==> src/rtl/pulse_wave.sv <==
// Programmable pulse/square/one-shot waveform generator with period-boundary
// double-buffered controls and a registered period-start strobe.
module pulse_wave #(
  parameter int unsigned resolution_bits = 8,
  parameter int unsigned counter_width   = 16
) (
  input  logic                       clk,
  input  logic                       reset,
  input  logic                       enable,
  input  logic [counter_width-1:0]   frequency_control,
  input  logic [counter_width-1:0]   duty_control,
  input  logic [resolution_bits-1:0] amplitude,
  input  logic [1:0]                 mode,
  output logic [resolution_bits-1:0] wave_out,
  output logic                       period_start,
  output logic                       active
);

  localparam int unsigned CW = counter_width;
  localparam int unsigned RW = resolution_bits;

  typedef enum logic [1:0] {
    IDLE = 2'd0,
    RUN  = 2'd1,
    DONE = 2'd2
  } state_t;

  state_t        state, state_n;
  logic [CW-1:0] cnt, cnt_n;
  logic [CW-1:0] p_s, p_s_n;
  logic [CW-1:0] h_s, h_s_n;
  logic [RW-1:0] a_s, a_s_n;
  logic [1:0]    m_s, m_s_n;
  logic [RW-1:0] wave_n;
  logic          ps_n;
  logic          active_n;

  logic          start_c;
  logic          load_c;
  logic [CW-1:0] heff_in_c;
  logic [CW-1:0] heff_s_c;
  logic [CW-1:0] cnt_inc_c;

  // High-phase length: half period for square, else duty clipped to period.
  function automatic logic [CW-1:0] heff(input logic [1:0]    m,
                                         input logic [CW-1:0] p,
                                         input logic [CW-1:0] h);
    if (m == 2'd0) return p >> 1;
    return (h < p) ? h : p;
  endfunction

  assign start_c   = enable && (frequency_control >= CW'(2));
  assign heff_in_c = heff(mode, frequency_control, duty_control);
  assign heff_s_c  = heff(m_s, p_s, h_s);
  assign cnt_inc_c = cnt + CW'(1);

  // Next-state and next-output logic.
  always_comb begin
    state_n  = state;
    cnt_n    = cnt;
    p_s_n    = p_s;
    h_s_n    = h_s;
    a_s_n    = a_s;
    m_s_n    = m_s;
    wave_n   = '0;
    ps_n     = 1'b0;
    active_n = 1'b0;
    load_c   = 1'b0;

    case (state)
      IDLE: begin
        if (start_c) load_c = 1'b1;
      end
      RUN: begin
        if (cnt < p_s - CW'(1)) begin
          cnt_n    = cnt_inc_c;
          wave_n   = (cnt_inc_c < heff_s_c) ? a_s : '0;
          active_n = 1'b1;
        end else if (m_s == 2'd2) begin
          state_n = DONE;
        end else if (start_c) begin
          load_c = 1'b1;
        end else begin
          state_n = IDLE;
        end
      end
      DONE: begin
        if (!enable) state_n = IDLE;
      end
      default: state_n = IDLE;
    endcase

    // Load edge: sample controls and emit the first sample of a new period.
    if (load_c) begin
      p_s_n    = frequency_control;
      h_s_n    = duty_control;
      a_s_n    = amplitude;
      m_s_n    = mode;
      cnt_n    = '0;
      ps_n     = 1'b1;
      active_n = 1'b1;
      state_n  = RUN;
      wave_n   = (heff_in_c != '0) ? amplitude : '0;
    end
  end

  always_ff @(posedge clk) begin
    if (reset) begin
      state        <= IDLE;
      cnt          <= '0;
      p_s          <= '0;
      h_s          <= '0;
      a_s          <= '0;
      m_s          <= '0;
      wave_out     <= '0;
      period_start <= 1'b0;
      active       <= 1'b0;
    end else begin
      state        <= state_n;
      cnt          <= cnt_n;
      p_s          <= p_s_n;
      h_s          <= h_s_n;
      a_s          <= a_s_n;
      m_s          <= m_s_n;
      wave_out     <= wave_n;
      period_start <= ps_n;
      active       <= active_n;
    end
  end

endmodule

==> config.mk <==
export PLATFORM = asap7
export DESIGN_NAME = pulse_wave
export DESIGN_NICKNAME = d
export VERILOG_FILES = /design/src/rtl/pulse_wave.sv
export SDC_FILE = /design/constraint.sdc
export NUM_CORES = 1
export LEC_CHECK = 0
export ABC_AREA = 1
export BUFFER_PORTS_ARGS = -buffer_cell BUFx2_ASAP7_75t_R
export CAP_MARGIN = 5
export CORE_MARGIN = 1.2
export CORE_UTILIZATION = 25
export CORNER = TC
export CTS_CLUSTER_DIAMETER = 50
export DETAILED_ROUTE_END_ITERATION = 12
export PLACE_DENSITY = 0.41
export SETUP_SLACK_MARGIN = 10.0
export SLEW_MARGIN = 10
export SYNTH_ARGS = -nofsm -noshare
export SYNTH_HDL_FRONTEND = slang
export SYNTH_SLANG_ARGS = --single-unit
==> constraint.sdc <==
# times in ps, capacitances in fF
create_clock -name clk -period 1170 [get_ports clk]
set_input_delay 351 -clock clk [delete_from_list [all_inputs] [get_ports clk]]
set_output_delay 351 -clock clk [all_outputs]
set_load 10 [all_outputs]
; After elaboration in Yosys (flattened, before gate mapping)
; Cells that the tools add are included.
[totals]
reg_bits = 70
latchBits = 0
ram_bits = 0
mem_bits_ro = 0
input_bits = 45
out_inout_bits = 10
wordCells = 64
memories = 0
[op_classes]
addsub = 2
n_mul = 0
div_mod_pow = 0
magnitude_cmp = 5
n_eq_ne = 10
shift = 0
muxes = 27
n_bitwise = 1
n_reduce_logical = 9
[op_table]
columns = op, n
row1 = two-way mux 16 bit, 6
row2 = less-than comparator 16 bit, 4
row3 = two-way mux 8 bit, 5
row4 = adder 16 x 1 -> 16 bit (second input constant), 1
row5 = greater-or-equal comparator 16 x 2 -> 1 bit (second input constant), 1
row6 = nonzero test 16 bit, 1
row7 = subtractor 16 x 1 -> 16 bit (second input constant), 1
row8 = two-way mux 1 bit, 10
row9 = != test 3 bit (second input constant), 3
row10 = two-way mux 2 bit, 4
row11 = AND reduction 4 bit, 2
row12 = zero test 2 bit, 3
row13 = != test 2 bit (second input constant), 3
row14 = case mux 2 bit (3 select lines), 1
row15 = equality test 2 bit (second input constant), 2
row16 = != test 4 bit (second input constant), 1
row17 = equality test 2 x 1 -> 1 bit (second input constant), 1
row18 = case mux 1 bit (2 select lines), 1
row19 = AND reduction 2 bit, 1
row20 = OR reduction 2 bit, 1
row21 = logical AND 1 bit, 1
row22 = inverter 1 bit, 1

; Longest topological paths before layout
; Gate-level depths: netlist of the first run.
[depth]
word_depth = 8
ltp_mapped = 20

; Least setup slack after synthesis of the first run
; OpenSTA, ideal clock, no wires.
[synth_timing]
kind = in2reg
startpoint = input frequency_control[15]
endpoint = register a_s[0]
t_arrival_ps = 631.5
slack_ps = 530.5
cell_stages = 10
n_path_buf = 2
path_cell_list = OR3x1 > OR5x1 > OR3x1 > NAND2x1 > OR3x1 > BUFx2 > INVx1 > BUFx3 > OAI21x1 > AOI21x1
[synth_between]
elab_chain_cells = 6
[synth_rtl]
columns = item, line_no
row1 = "start, declared", 10  ; input logic [counter_width-1:0] frequency_control,
row2 = greater-or-equal comparator 16 x 2 -> 1 bit *, 52  ; assign start_c = enable && (frequency_control >= CW'(2));
row3 = logical AND 1 bit *, 52
row4 = two-way mux 1 bit *, "72, 81"
row5 = two-way mux 1 bit, 79  ; end else if (m_s == 2'd2) begin
row6 = two-way mux 1 bit, 75  ; if (cnt < p_s - CW'(1)) begin
row7 = case mux 1 bit (2 select lines) *, 70  ; case (state)
row8 = "end signal, assigned", 123  ; a_s <= a_s_n;
row9 = "end, declared", 32  ; logic [RW-1:0] a_s, a_s_n;
; Every way passes the cells marked *; elsewhere a longest branch is shown, timed or not.
; A chain may end at the register's enable or synchronous reset.

; Final worst setup path of the first run
[layout_timing]
startpoint = input frequency_control[15]
endpoint = register cnt[11]
[layout_between]
elab_chain_cells = 7
[layout_rtl]
columns = item, line_no
row1 = greater-or-equal comparator 16 x 2 -> 1 bit *, 52
row2 = logical AND 1 bit *, 52
row3 = two-way mux 1 bit *, "72, 81"
row4 = two-way mux 1 bit, 79
row5 = two-way mux 1 bit, 75
row6 = case mux 1 bit (2 select lines) *, 70
row7 = OR reduction 2 bit (no source line) *, -
row8 = "end signal, assigned", 120  ; cnt <= cnt_n;
row9 = "end, declared", 29  ; logic [CW-1:0] cnt, cnt_n;
; Marked as above.

==> results.ini, run 1 <==
[route]
wl_m2_microns=966
wl_per_cell_microns=2.060
drt-total-wl_microns=2081
route.m4.wl_microns=93
drc=0
final_antenna_net_count=0
route.m3.wl_microns=976
drtPass1Iterations=2
vias=6365
vias_per_cell=6.302
first_iter_violations=82

[final_layout]
multi_input_area_sq_um=66.16
post-route-cell-area_sq_um=102.8
diodes=0
nNetsFinal=906
final_common_cell=NAND2x1
regArea_sq_um=20.41
final_cell_mix=NAND2x1, INVx1, AOI21x1
n_fill_cell=1847
area_delta_synth_final_pct=7.030
fin_cells=1010
drive_above_1_share_pct=21.25

[worst_setup_path]
required_ps=1218
crit_arrival_ps=788
cp-end-kind=flip-flop
critPathMaxFanout=46
cp-start-kind=input port
timing_worst_setup_path_type=in2reg

[timing]
fmax_mhz=1350
hold_viol=0
grt_setup_unrepaired=no
max_slew_margin_pct=26.92
setup_violations=0
clock_skew_ps=4.124
setup_tns_ps=0
period_minus_slack_ps=740.9
drv_slew=0
tightest_slew_ps=233.8
fin_crit_sh_pct=63.32

[grt]
grt_busiest_layer=M2
grt_pass1_wl_microns=3284
grt_pass1_vias=6142
gr-total-overflow=0
grt_use_m3_pct=10.28
grtUsagem2_pct=13.10
grt_use_total_pct=5.363
gr-usage-m4_pct=1.321
grt_max_degree=47

[clocking]
cts_resized=0
numCtsBuffers=9
cts_buffer_depth=2
cts_hold_buf=0
clock-sinks=70
cts_setup_buffers=0
insertion_delay_ps=65
clockRootBuffer=BUFx4
cts_tree=done
h-tree-depth=3
cts.clk_slew.worst_paths_ps=26

[die]
rows=72
core_sq_um=380.0
die_width_microns=22.00
start_util_pct=25.27
die_height_microns=22.00
ios=55
fp.dieArea_sq_um=484.0

[logic_synthesis]
synthCells=836
synth_fp_nets=881
yosysWarnings=1
synth-seq-cells=70
synth_ff_type=DFFHQNx1
yosysUniqueCellTypes=42
ys_seq_area_share_pct=21.25
synth-async-reset-ratio_pct=0
syn-cell-area_sq_um=96.04
synth_area_per_cell_sq_um=0.1149

[place]
hpwl_microns=1682
place_inst=994
place_area_sq_um=100.5
port_buffers=54
place_congestion=0.5225

[power]
ir_drop_mv=0.8011
power_mw=0.2328
p_leak_nw=84.28
power-per-cell-area_nw_per_um2=2265

[job]
maxCapViolCount=0

[hold_path]
hold_path.class=reg2reg

[outcome]
status=completed

==> state kept, by name, indices dropped and copies added, names as in the netlist, 2 cells and up <==
signal    cells
p_s          16
m_s           2
wave_out      8
state         2
cnt          16
a_s           8
h_s          16
==> cell usage after synthesis (5+ instances only) <==
cell	n	area, sq um
DFFHQNx1	70	20.41
INVx1	119	5.205
NOR2x1	85	7.436
AOI21x1	109	12.71
OAI21x1	77	8.981
AO21x1	28	2.449
AND3x1	7	0.6124
XOR2x2	28	4.491
OR3x1	8	0.6998
INVx2	6	0.3499
NAND2x1	140	12.25
OA21x2	6	0.6124
BUFx2	22	1.604
AND2x2	25	2.187
BUFx3	15	1.312
NOR3x1	8	1.283
XNOR2x2	10	1.604
OR2x2	5	0.4374
NAND3x2	7	2.041
NAND3x1	11	1.764
==> power by group <==
| part | switching [mW] | leakage (nW) | internal (mW) |
|---|---|---|---|
| combinational | 0.0560 | 65.6 | 0.0332 |
| clock | 0.0286 | 3.05 | 0.0354 |
| sequential | 0.00459 | 15.6 | 0.0749 |
| total | 0.0892 | 84.3 | 0.144 |
==> worst max-delay path: stages <==
cell and delay, ps:
BUFx2 23, OR3x1 33, OR5x1 42, OR3x1 38
NAND2x1 18, OR3x1 20, INVx1 12, OAI21x1 38
AND2x4 92, NAND2x2 71, AOI21x1 27
==> path summary, 6_finish.rpt <==
| path | depth (start not counted) | startpoint | slack [ps] | to |
|---|---|---|---|---|
| hold / removal | 3 | a_s[0]$_SDFFE_PP0P_ | 74 | a_s[0]$_SDFFE_PP0P_ |
| hold reg to reg | 3 | a_s[0]$_SDFFE_PP0P_ | 74 | a_s[0]$_SDFFE_PP0P_ |
| setup / recovery | 11 | frequency_control[15] | 429 | cnt[11]$_SDFFE_PP0P_ |
| setup reg to reg | 16 | p_s[1]$_SDFFE_PP0P_ | 493 | cnt[11]$_SDFFE_PP0P_ |
==> stage by stage <==
step	hold slack, ps	utilization [%]	setup slack, ps
detailed placement	73.56	26.45	361.4
global route	76.84	27.05	407.0
finish	73.52	27.05	429.1
floorplan	67.42	-	530.5
global placement	73.73	26.45	365.0
CTS	73.94	27.05	431.0
==> cells by family after synthesis <==
group / share of synthesized area [%]
simple gates: 33.28
compound gates: 28.54
buf+inv: 9.853
flops: 21.25
xor+xnor: 6.528
fa+ha+maj: 0.5465
==> per-layer routing <==
| layer | vias up | part of all wire (%) |
|---|---|---|
| M7 | - | 0 |
| M2 | 3487 | 46 |
| M6 | 0 | 0 |
| M1 | 2711 | - |
| M5 | 0 | 2.2 |
| M3 | 134 | 47 |
| M4 | 33 | 4.5 |
==> layout make-up <==
type	instances	share of cell area, %
Clock buffer	14	2.028
Clock inverter	2	0.1702
Multi-Input combinational cell	598	64.37
Inverter	126	5.489
Tap cell	144	4.085
Timing Repair Buffer	56	4.000
Sequential cell	70	19.86
No activity file was read; power rests on OpenSTA's default activity.
==> run 2: changes to the inputs <==
--- a/config.mk
+++ b/config.mk
@@ -13,7 +13,7 @@
 export CORNER = TC
 export CTS_CLUSTER_DIAMETER = 50
 export DETAILED_ROUTE_END_ITERATION = 12
-export PLACE_DENSITY = 0.41
+export PLACE_DENSITY = 0.42
 export SETUP_SLACK_MARGIN = 10.0
 export SLEW_MARGIN = 10
 export SYNTH_ARGS = -nofsm -noshare
==> constraint.sdc (replaced) <==
# times in ps, capacitances in fF
create_clock -name clk -period 680 [get_ports clk]
set_input_delay 204 -clock clk [delete_from_list [all_inputs] [get_ports clk]]
set_output_delay 204 -clock clk [all_outputs]
set_load 10 [all_outputs]
==> results.ini, run 2 (synthesized netlist as in run 1, its figures left out) <==
[hold_path]
worstHoldStart=a_s[1]$_SDFFE_PP0P_
hold_path.class=reg2reg

[worst_setup_path]
critPathMaxFanout=28
crit_chain=NAND2x2, NOR2x2, NAND3x1, NOR2x1, NAND3x2, NOR3x2, AOI21x1, OAI21x1, NAND2x2, NOR2x2, NAND2x1, NOR2x1, OAI21x1, AND2x4, NAND2x2, AOI21x1
crit_buf_inv=0
cp-start-kind=flip-flop
required_ps=730
crit_arrival_ps=617
critPathMostFrequentCell=NAND2x2
cp-end-kind=flip-flop
critPathMaxStageDelay_ps=95
cpLargestDelayFamily=simple AND/OR/NAND/NOR gates
slowest_stage=DFFHQNx1
worstSetupStartpoint=p_s[1]$_SDFFE_PP0P_
rr_startpoint=p_s[1]$_SDFFE_PP0P_
timing_worst_setup_path_type=reg2reg

[clocking]
cts_setup_buffers=0
clockRootBuffer=BUFx4
cts_tree=done
cts_buffer_depth=2
numCtsBuffers=9
clock-sinks=70
insertion_delay_ps=64
cts_hold_buf=0
cts.clk_slew.worst_paths_ps=27
cts_resized=0
h-tree-depth=3

[place]
hpwl_microns=1683
place_congestion=0.5274
port_buffers=54
place_inst=1000
dpl_worst_slack_ps=103.0

[die]
fp.dieArea_sq_um=484.0
start_util_pct=25.27
die_height_microns=22.00
ios=55
core_sq_um=380.0
die_width_microns=22.00
rows=72

[power]
power_switching_mw=0.1513
ir_drop_mv=1.230
p_clk_share_pct=28.3
power-per-cell-area_nw_per_um2=3923
p_leak_nw=85.42
p_int_mw=0.2545
pwr-share-seq_pct=33.7
swShare_pct=37.27
power_mw=0.4058
p_comb_share_pct=38.1

[route]
route.m3.wl_microns=977
route.m4.wl_microns=114
drtPass1Iterations=4
vias=6322
drt-total-wl_microns=2082
top_layer_used=M5
vias_per_cell=6.235
first_iter_violations=68
drc=0
final_antenna_net_count=0
wl_per_cell_microns=2.053
wl_m2_microns=961

[grt]
grt_max_degree=37
grt_use_total_pct=5.363
gr-total-overflow=0
grt_pass1_vias=6089
grt_pass1_wl_microns=3278

[timing]
setup_violations=0
fin_crit_sh_pct=83.40
clock_skew_ps=4.279
grt_setup_unrepaired=no
fin_ws_ps=112.9
fmax_mhz=1763
hold_viol=0
period_minus_slack_ps=567.1
setup_tns_ps=0
whs_ps=73.76
tightest_slew_ps=178.1
drv_slew=0
max_slew_margin_pct=44.33

[final_layout]
fin_cells=1014
area_delta_synth_final_pct=7.698
largest_registers=cnt (16), h_s (16), p_s (16)
drive_above_1_share_pct=21.61
final_cell_mix=NAND2x1, INVx1, AOI21x1
n_fill_cell=1799
nNetsFinal=912
diodes=0
final_common_cell=NAND2x1

[outcome]
status=completed

[job]
maxCapViolCount=0

[run 2: changes by cell type in the layout (fill, tap and decap cells not counted)]
cell,delta
INVx3,-1
BUFx6f,+1
INVx5,-1
BUFx3,+5
BUFx24,+1
BUFx10,-1
[run 2: worst register-to-register path, stage by stage, from the launching register on]
cell      delay, ps
DFFHQNx1         95
NAND2x2          39
NOR2x2           16
NAND3x1          16
NOR2x1           25
NAND3x2          32
NOR3x2           27
AOI21x1          20
OAI21x1          24
NAND2x2          28
NOR2x2           16
NAND2x1          18
NOR2x1           16
OAI21x1          19
AND2x4           55
NAND2x2          69
AOI21x1          38
[run 2: cell type report]
| cell class | instances | area (sq um) | share of cell area, % |
|---|---|---|---|
| timing repair buffer | 62 | 4.695 | 4.539 |
| tap | 144 | 4.199 | 4.060 |
| inverter | 126 | 5.642 | 5.455 |
| clock buffer | 14 | 2.318 | 2.241 |
| sequential | 70 | 20.41 | 19.73 |
| multi-input combinational | 598 | 66.16 | 63.97 |
[run 2: worst paths after layout]
| path | end | slack, ps | depth (start not counted) |
|---|---|---|---|
| setup / recovery | cnt[13]$_SDFFE_PP0P_ | 113 | 16 |
| hold / removal | a_s[1]$_SDFFE_PP0P_ | 74 | 3 |
| setup reg to reg | cnt[13]$_SDFFE_PP0P_ | 113 | 16 |
| hold reg to reg | a_s[1]$_SDFFE_PP0P_ | 74 | 3 |
[run 2: through the flow]
step	cell area, sq um	utilization, %
floorplan	96.04	-
global placement	101.1	26.61
detailed placement	101.1	26.61
CTS	103.4	27.22
global route	103.4	27.22
finish	103.4	27.22
[run 2: layer usage]
metal | vias to the layer above | global-route usage (%)
M1 | 2720 | -
M2 | 3426 | 13.02
M3 | 147 | 10.27
M4 | 29 | 1.970
M5 | 0 | 0.8146
M6 | 0 | 0
M7 | - | 0
[run 2: power by group through the flow]
stage	Combinational [mW]	Sequential, mW	Clock [mW]
floorplan	0.142	0.138	0
global placement	0.156	0.142	0
detailed placement	0.156	0.142	0
CTS	0.157	0.137	0.117
global route	0.164	0.137	0.121
finish	0.154	0.137	0.115
==> run 3: changes to the inputs <==
==> constraint.sdc (replaced) <==
# times in ps, capacitances in fF
create_clock -name clk -period 520 [get_ports clk]
set_input_delay 156 -clock clk [delete_from_list [all_inputs] [get_ports clk]]
set_output_delay 156 -clock clk [all_outputs]
set_load 10 [all_outputs]
==> results.ini, run 3 (synthesized netlist as in run 1, its figures left out) <==
[outcome]
status=completed

[final_layout]
diodes=0
final_common_cell=NAND2x1
nNetsFinal=949
largest_registers=cnt (16), h_s (16), p_s (16)
drive_above_1_share_pct=27.09
n_fill_cell=1822
fin_cells=1052
final_cell_mix=NAND2x1, INVx1, AOI21x1
utilization_pct=28.57
area_delta_synth_final_pct=13.06
post-route-cell-area_sq_um=108.6

[power]
power_mw=0.5378
ir_drop_mv=1.207
p_leak_nw=93.44
power-per-cell-area_nw_per_um2=4953

[place]
port_buffers=54
dpl_worst_slack_ps=9.436
hpwl_microns=1711
place_area_sq_um=103.3
place_inst=1019
place_congestion=0.5263

[timing]
fmax_mhz=2022
grt_setup_unrepaired=no
tightest_slew_ps=145.1
clock_skew_ps=4.897
fin_ws_ps=25.47
whs_ps=71.12
max_slew_margin_pct=54.66
drv_slew=0
hold_viol=0
fin_crit_sh_pct=95.10
period_minus_slack_ps=494.5
setup_tns_ps=0
setup_violations=0

[worst_setup_path]
timing_worst_setup_path_type=reg2reg
slowest_stage=DFFHQNx2
crit_chain=BUFx6f, NAND3x2, NOR3x2, NAND3x2, NOR3x2, NAND3x2, BUFx6f, NOR3x2, NOR3x1, NOR2x1, NAND2x1, NOR2x1, OAI21x1, AND2x6, BUFx3, NAND2x2, BUFx6f, AOI21x1
cp-end-kind=flip-flop
required_ps=573
reg2reg_slack_ps=25
critPathMaxFanout=7
crit_buf_inv=4
critPathMaxStageDelay_ps=74
cpLargestDelayFamily=simple AND/OR/NAND/NOR gates
cp-start-kind=flip-flop
crit_arrival_ps=547

[clocking]
h-tree-depth=3
cts_buffer_depth=2
cts.clk_slew.worst_paths_ps=26
clockRootBuffer=BUFx4
numCtsBuffers=9
insertion_delay_ps=66
clock-sinks=70
cts_tree=done

[route]
vias_per_cell=6.202
wl_per_cell_microns=2.020
final_antenna_net_count=0
drt-total-wl_microns=2125
first_iter_violations=88
vias=6524
drtPass1Iterations=2
drc=0

[grt]
grt_max_degree=40
gr-total-overflow=0
grt_use_total_pct=5.456
grt_pass1_vias=6268
grt_pass1_wl_microns=3332

[hold_path]
hold_path.class=reg2reg

[die]
die_height_microns=22.00
fp.dieArea_sq_um=484.0
start_util_pct=25.27
rows=72
die_width_microns=22.00
ios=55
core_sq_um=380.0

[job]
maxCapViolCount=0

run 3: power breakdown:
group,switching [mW],total [mW],internal [mW]
combinational,0.135,0.226,0.0911
sequential,0.00793,0.177,0.169
clock,0.0631,0.135,0.0724
run 3: worst paths after layout:
| check | startpoint | to | cells after the start |
|---|---|---|---|
| worst max-delay path | p_s[0]$_SDFFE_PP0P_ | cnt[5]$_SDFFE_PP0P_ | 18 |
| worst min-delay path | state[1]$_SDFFE_PP0P_ | state[1]$_SDFFE_PP0P_ | 2 |
| worst max register to register | p_s[0]$_SDFFE_PP0P_ | cnt[5]$_SDFFE_PP0P_ | 18 |
| worst min register to register | state[1]$_SDFFE_PP0P_ | state[1]$_SDFFE_PP0P_ | 2 |
run 3: layer usage:
metal,track usage (%),vias up,routed length [microns]
M7,0,-,0
M6,0,0,0
M5,0.9974,0,28
M4,1.930,31,119
M3,10.65,159,1031
M2,12.93,3541,945
M1,-,2793,-
run 3: layout make-up:
type / instances / area (sq um) / share of cell area [%]
multi-input combinational: 598 / 67.33 / 62.01
sequential: 70 / 20.46 / 18.84
timing repair buffer: 99 / 8.894 / 8.191
inverter: 126 / 5.672 / 5.224
tap: 144 / 4.199 / 3.867
clock buffer: 14 / 1.954 / 1.799
clock inverter: 1 / 0.07290 / 0.06714
run 3: worst reg2reg max path, stage delays in order, from the launching register on:
cell	delay [ps]
DFFHQNx2	74
BUFx6f	27
NAND3x2	16
NOR3x2	21
NAND3x2	27
NOR3x2	25
NAND3x2	31
BUFx6f	25
NOR3x2	15
NOR3x1	25
NOR2x1	20
NAND2x1	18
NOR2x1	15
OAI21x1	20
AND2x6	31
BUFx3	22
NAND2x2	19
BUFx6f	38
AOI21x1	15
run 3: repair_timing:
action	in CTS	in global routing
setup buffers	1	16
gates cloned	0	1
setup endpoints to repair	2	56
hold buffers	0	0
hold endpoints to repair	0	0
pin swaps	1	10
gates resized for setup	1	23
